**src/rtl/counter_bank.sv**
```systemverilog
// counter_bank: bank of independent up/down counters with load, terminal pulses and sticky overflow
module counter_bank #(
  parameter int Size     = 5,
  parameter int Channels = 4,
  parameter int Limit    = 2**Size-1,
  parameter int Saturate = 0
) (
  input  logic                       clock,
  input  logic                       reset,
  input  logic [Channels-1:0]        enable,
  input  logic [Channels-1:0]        up,
  input  logic [Channels-1:0]        load,
  input  logic [Channels*Size-1:0]   load_value,
  input  logic [Channels-1:0]        clear_overflow,
  output logic [Channels*Size-1:0]   count,
  output logic [Channels-1:0]        terminal,
  output logic [Channels-1:0]        overflow
);
  localparam logic [Size-1:0] lim = Size'(Limit);
  localparam logic            sat = Saturate != 0;
  for (genvar g = 0; g < Channels; g++) begin : ch
    logic [Size-1:0] c, lv, nxt;
    logic ev, t, o;
    assign lv = load_value[g*Size +: Size];
    always_comb begin
      ev  = !load[g] && enable[g] && (up[g] ? c == lim : c == '0);
      nxt = load[g] ? (lv > lim ? lim : lv) :
            !enable[g] ? c :
            up[g] ? (c == lim ? (sat ? lim : '0) : c + 1'b1) :
                    (c == '0 ? (sat ? '0 : lim) : c - 1'b1);
    end
    // a boundary event sets overflow even if a clear arrives on the same edge
    always_ff @(posedge clock or negedge reset) begin
      if (!reset) begin
        c <= '0;
        t <= 1'b0;
        o <= 1'b0;
      end else begin
        c <= nxt;
        t <= ev;
        o <= ev | (o & ~clear_overflow[g]);
      end
    end
    assign count[g*Size +: Size] = c;
    assign terminal[g] = t;
    assign overflow[g] = o;
  end
endmodule

```
**config.mk**
```make
export PLATFORM = asap7
export DESIGN_NAME = counter_bank
export DESIGN_NICKNAME = d
export VERILOG_FILES = /design/src/rtl/counter_bank.sv
export SDC_FILE = /design/constraint.sdc
export NUM_CORES = 1
export LEC_CHECK = 0
export BUFFER_PORTS_ARGS = -buffer_cell BUFx2_ASAP7_75t_R
export CAP_MARGIN = 10
export CORE_ASPECT_RATIO = 0.5
export CORE_UTILIZATION = 35
export CORNER = BC
export CTS_CLUSTER_DIAMETER = 5
export CTS_CLUSTER_SIZE = 12
export DETAILED_ROUTE_END_ITERATION = 10
export MAX_ROUTING_LAYER = M5
export PLACE_DENSITY_LB_ADDON = 0.12
export SLEW_MARGIN = 20
export SYNTH_ARGS = -nofsm -noshare
export SYNTH_HDL_FRONTEND = slang
export SYNTH_SLANG_ARGS = --single-unit
```
**constraint.sdc**
```tcl
# times in ps, capacitances in fF
create_clock -name clock -period 253 [get_ports clock]
set_input_delay 25.3 -clock clock [delete_from_list [all_inputs] [get_ports clock]]
set_output_delay 25.3 -clock clock [all_outputs]
set_load 1 [all_outputs]
```
======== Word-level counts from Yosys, hierarchy flattened ========
Index checks and enable logic that the tools add are counted.
word-level totals
  register bits after elaboration ......... 28
  input port bits ......................... 38
  output and inout bits ................... 28
cells by class
  add/sub/neg operators ................... 8
  eq/ne operators ......................... 4
  muxes and demuxes ....................... 24
  bitwise operators ....................... 12
  reductions and logical operators ........ 20
operators with widths
  kind                 count
  $mux 5               20
  $add 5x1->5 const B  4
  $eq 5x5->1 const B   4
  $logic_not 5->1      4
  $sub 5x1->5 const B  4
  $logic_and 1x1->1    8
  $reduce_bool 2->1    4
  $and 1x1->1          4
  $logic_not 1->1      4
  $mux 1               4
  $not 1->1            4
  $or 1x1->1           4

======== Depth between registers and ports, before layout ========
Gate-level depths: netlist of run 1.
  depth in word-level cells ............... 5
  mapped depth ............................ 5

======== Worst setup path after synthesis of run 1 ========
OpenSTA, ideal clock, no wires.
  path type ............................... register to register
  start point ............................. register ch[3].c[0]
  end point ............................... register ch[3].c[4]
  data arrival time ....................... 148.6 ps
  setup slack ............................. 89.6 ps
  stages on the path, launching flop included .. 6
  path buffers ............................ 0
  cells stage by stage .................... DFFASRHQNx1 > INVx4 > AND4x1 > AO21x1 > XNOR2x1 > AO221x2
between the ends
  cells in the longest elaborated chain, start to end .. 5
  elaborated cells on any way between the ends .. 9
RTL lines
  item                                 line    RTL
  start: declaration                   22      logic [Size-1:0] c, lv, nxt;
  start signal: assignment             39      c <= nxt;
  $sub 5x1->5 (tied with other cells)  30      (c == '0 ? (sat ? '0 : lim) : c - 1'b1);
  $mux 5, on equally long branches     30, 29
  $mux 5 *                             29      up[g] ? (c == lim ? (sat ? lim : '0) : c + 1'b1) :
  $mux 5 *                             28      !enable[g] ? c :
  $mux 5 *                             27      nxt = load[g] ? (lv > lim ? lim : lv) :
Mark *: on every way between the ends. The rest lies on a longest branch, timed or not. The select of a mux whose other input is x is not followed.
A chain may end at the register's enable or synchronous reset.

======== Worst setup path in the final report of run 1 ========
Same ends and word-level chain as after synthesis.

==> results of run 1 <==
[how the worst max path moves through the flow]
stage | start | to | slack (ps) | cells after the start
after floorplan | ch[3].c[0] | ch[3].c[4] | 90 | 5
after global placement | ch[3].c[0] | ch[3].c[4] | 88 | 5
after detailed placement | ch[3].c[0] | ch[3].c[4] | 85 | 5
after CTS | ch[3].c[0] | ch[3].c[4] | 84 | 5
after global routing | ch[3].c[0] | ch[3].c[4] | 79 | 5
final | ch[3].c[0] | ch[3].c[4] | 83 | 5
[where the power goes]
part	switching, mW	internal, mW
combinational	0.0622	0.104
clock	0.0468	0.0289
sequential	0.0298	0.145
total	0.139	0.278
[critical path, cell delays in order, from the launching register on]
cell	delay, ps
DFFASRHQNx1	64
INVx4	11
AND4x1	27
AO21x1	19
XNOR2x1	16
AO221x2	21
[cell type report]
class                      count  area, sq um
multi-input combinational    124         13.5
inverter                      44         2.17
tap                           44         1.28
fill                         435         39.1
sequential                    28         10.6
tie                           28         1.22
clock buffer                   3        0.306
timing repair buffer          71         5.18
[synth_stat cells, drive strengths merged]
master,n,area [sq um]
AO221,4,0.642
DFFASRHQN,28,10.6
INV,44,2.17
AND3,8,0.700
OA21,8,0.816
XOR2,4,0.642
OR3,4,0.350
NOR2,4,0.350
AND5,4,0.467
AO21,24,2.16
TIEHI,1,0.0437
BUF,8,0.583
XNOR2,20,3.28
AO22,4,0.525
AND2,32,2.80
AND4,8,0.816
[stage by stage]
stage	setup WS, ps	power, mW	instances	instance area [sq um]	utilization, %
floorplan	89.6	0.295	232	28.1	-
global placement	87.6	0.342	333	33.6	45.7
detailed placement	85.3	0.343	333	33.6	45.7
CTS	83.7	0.422	341	34.2	46.6
global route	78.9	0.434	342	34.3	46.7
finish	83.4	0.416	342	34.3	46.7
[registers in the layout, indices dropped and copies added (netlist names)]
register  count
ch.t          4
ch.o          4
ch.c         20
[placed cells by master (no fill, tap or decap)]
cell type	n
INVx3	1
AO21x2	4
AND3x1	8
OA21x2	8
NOR2x1	4
INVx4	1
XOR2x2	4
AND2x2	32
AND5x1	4
INVx1	30
AO21x1	20
INVx2	12
TIEHIx1	28
XNOR2x2	15
AND4x1	8
XNOR2x1	5
BUFx2	71
DFFASRHQNx1	28
OR3x1	4
AO221x2	4
AO22x1	4
BUFx4	3
[kinds of logic after synthesis]
logic type                Yosys count  synth area share, %
and+or+nand+nor                    60                 20.3
buffers and inverters              52                 10.2
AOI/OAI and AO/OA                  40                 15.4
DFF                                28                 39.4
xor gates and xnor gates           24                 14.5
other                               1                0.162
[layer usage]
metal | track usage, % | up-vias | wire length [um]
M7 | - | - | 0
M6 | - | 0 | 0
M5 | 2.50 | 0 | 38
M4 | 2.12 | 47 | 32
M3 | 10.9 | 93 | 236
M2 | 11.4 | 1015 | 196
M1 | - | 806 | -
[what timing repair did]
item                      4_1_cts  5_1_grt
hold buffers                    5        1
setup buffers                   0        0
resized for setup               0        0
hold endpoints to repair       32        1
==> results.ini, run 1 <==
[outcome]
status = finished clean

[clock_network]
worst_skew_pair.late_latency_ps = 41
path_clk_slew_ps = 20
numCtsBuffers = 3
clock_path_buffers = 2
cts_tree = built
root_buffer = BUFx4
cts.sinks = 28
htreeDepth = 1

[timing]
hold_ws_ps = 1.48
setup_violations = 0
max_clock_freq_ghz = 5.90
fin_skew_ps = 0.600
setup_tns_ps = 0
fin_crit_ps = 170
rsz0062_at_grt = no
slew_violations = 0
hold_viol = 0
slew_headroom_pct = 70.7
tightest_slew_ps = 93.8
period_share_pct = 67.0

[critical_path]
r2r_cells = 5
r2r_end = ch[3].c[4]
timing.rr.start = ch[3].c[0]
setup.worst_path.class = reg -> reg
endpoint_kind = flip-flop
crit_path_max_fanout = 6
r2r_setup_slack_ps = 83
worstPathRequired_ps = 283
arrival_ps = 199
critPathLaunchType = flip-flop

[global_routing]
track_usage_pct = 7.14
grt_pass1_wl_um = 863
grt_overflow = 0
grt_max_degree = 29
grt_pass1_vias = 2069

[hold_path]
min-delay-start = load_value[14]
min_delay_worst_endpoint = ch[2].c[4]
holdCritPathClass = in -> reg
min_path_cells = 2

[placement]
dp_hpwl_um = 404
globalplace.congestion = 0.562
io_buffers = 65

[detailed_routing]
vias_per_cell = 5.73
drtIter0Drc = 44
wl_um = 502
drc = 0
vias = 1961
ant_nets = 0
dr.pass1.iters = 3
wl_per_cell_um = 1.47

[floorplan]
initial_utilization_pct = 36.7
num_rows = 22
die_area_sq_um = 118
ioPinCount = 66
core_region_area_sq_um = 73.5
die-width_um = 14.4
die_h_um = 8.21

[cells_and_area]
fin_nets = 338
layout-drive-gt1-share_pct = 52.0
diodes = 0
syn2layout_area_growth_pct = 27.3

[pwr]
leakagePower_nw = 18.8
power_density_mw_per_mm2 = 12100
ir_drop_v = 0.00371

[logic_synthesis]
netlist_instances = 205
yosys_warnings = 1
ys_types = 21
synth_seq_cells = 28
syn_avg_cell_area_sq_um = 0.132
synth_seq_area_share_pct = 39.4
synth_area_sq_um = 27.0

[job]
cap_violations = 0

No activity file was read; power rests on OpenSTA's default activity.
==> run 2, diff against run 1 <==
- clock period: 253 -> 160 ps (I/O delays scaled with it)
==> run 2 against run 1 <==
Compared with the run above: final cell count grew 13%; via count grew 8.3%; combinational power grew 100%; sequential share of layout area shrank 3.0 points; flip-flop and latch count is the same; setup slack lost 82 ps; clock skew grew 0.22 ps; register-to-register slack lost 82 ps; sequential power grew 49%; cell area grew 11%; critical endpoint is now ch[0].c[1].
==> results.ini, run 2 (synthesis gave the netlist of run 1 again) <==
[cells_and_area]
most-common-layout-cells = BUFx2 (98), AND2x2 (32), INVx1 (30)
reg_top3 = ch.c x20, ch.o x4, ch.t x4
layout-drive-gt1-share_pct = 58.3
diodes = 0
multi_input_area_sq_um = 13.5
post-route-util_pct = 51.7
fin_nets = 383
final_common_cell = BUFx2
fill_cells = 398
largest_register_ff_count = 20
largest_register = ch.c
syn2layout_area_growth_pct = 40.9
seq_area_sq_um = 10.6
fin_cells = 387

[timing]
slew_violations = 0
hold_ws_ps = 2.57
max_clock_freq_ghz = 6.29
rsz0062_at_grt = yes
hold_viol = 0
slew_headroom_pct = 73.6
fin_skew_ps = 0.818
fin_crit_ps = 159
setup_tns_ps = 0
period_share_pct = 99.4
setup_violations = 0
tightest_slew_ps = 84.6

[pwr]
ir_drop_v = 0.00664
leakagePower_nw = 21.4
p_int_mw = 0.480
p_sw_share_pct = 32.4
power.switching_mw = 0.230
power_frac_clock_pct = 16.7
combPwrFrac_pct = 46.7
p_total_mw = 0.710
power_density_mw_per_mm2 = 18700
seqPwrFrac_pct = 36.6

[critical_path]
worstPathRequired_ps = 190
endpoint_kind = flip-flop
crit_path_max_fanout = 4
worstSetupStartpoint = ch[0].c[0]
timing.rr.start = ch[0].c[0]
setup.worst_path.class = reg -> reg
r2r_setup_slack_ps = 1
r2r_cells = 5
critPathLaunchType = flip-flop
arrival_ps = 189
r2r_end = ch[0].c[1]

[floorplan]
ioPinCount = 66
num_rows = 22
die_h_um = 8.21
die_area_sq_um = 118
core_region_area_sq_um = 73.5
die-width_um = 14.4
initial_utilization_pct = 36.7

[hold_path]
min_path_cells = 4
min-delay-start = clear_overflow[3]
min_delay_worst_endpoint = ch[3].o
holdCritPathClass = in -> reg

[placement]
io_buffers = 65
dp_hpwl_um = 417
globalplace.congestion = 0.579
dp_cells = 349

[detailed_routing]
dr.pass1.iters = 2
drtIter0Drc = 23
wl_per_cell_um = 1.34
vias = 2124
ant_nets = 0
drc = 0
wl_um = 520
vias_per_cell = 5.49

[outcome]
status = finished clean

[clock_network]
cts_resized = 0
clock_path_buffers = 2
htreeDepth = 1
cts_tree = built
worst_skew_pair.late_latency_ps = 41
numCtsBuffers = 3
path_clk_slew_ps = 20
root_buffer = BUFx4
cts.sinks = 28

[global_routing]
grt_pass1_wl_um = 895
grt_pass1_vias = 2149
grt_max_degree = 25
track_usage_pct = 7.43
grt_overflow = 0

[job]
cap_violations = 0

[run 2: changes by cell type in the layout (fill, tap and decap cells not counted), sizes merged]
cell  previous run  this run
BUF             74       119
[run 2: power by group through the flow]
stage	registers, mW	logic [mW]	clock network [mW]
after floorplan	0.277	0.189	0
after global placement	0.266	0.311	0
after detailed placement	0.266	0.311	0
after CTS	0.260	0.330	0.127
after global routing	0.262	0.348	0.129
final	0.260	0.332	0.119
[run 2: through the flow]
stage,instance area (sq um),worst slack (ps)
3_3_place_gp,35.1,4.22
5_1_grt,38.0,-1.42
6_report,38.0,0.963
2_1_floorplan,28.1,-2.21
3_5_place_dp,35.1,2.90
4_1_cts,37.8,0.984
[run 2: critical path: stages (launching register included)]
cell and delay (ps):
DFFASRHQNx1 55, BUFx3 22, XOR2x2 23, AND2x2 14
XNOR2x2 20, AO21x1 13
[run 2: metal layers]
layer | track usage (%) | routed length, um | share of wire (%)
M4 | 2.18 | 31 | 6.0
M2 | 12.0 | 210 | 40
M5 | 2.50 | 38 | 7.3
M6 | - | 0 | 0
M7 | - | 0 | 0
M3 | 11.3 | 239 | 46
[run 2: timing repair]
item / CTS / global route
hold endpoints to repair: 52 / 0
endpoints found under the setup margin: 0 / 3
setup buffers: 0 / 2
hold buffers: 33 / 0
[run 2: how the worst max path moves through the flow]
stage	end	slack, ps
after floorplan	ch[3].c[4]	-2
after global placement	ch[3].c[4]	4
after detailed placement	ch[3].c[4]	3
after CTS	ch[3].c[4]	1
after global routing	ch[0].c[1]	-1
final	ch[0].c[1]	1
[run 2: layout make-up]
class | count | area share, %
tap | 44 | 3.38
sequential | 28 | 27.9
tie | 28 | 3.22
multi-input combinational | 124 | 35.7
clock buffer | 3 | 0.806
timing repair buffer | 116 | 23.3
inverter | 44 | 5.72
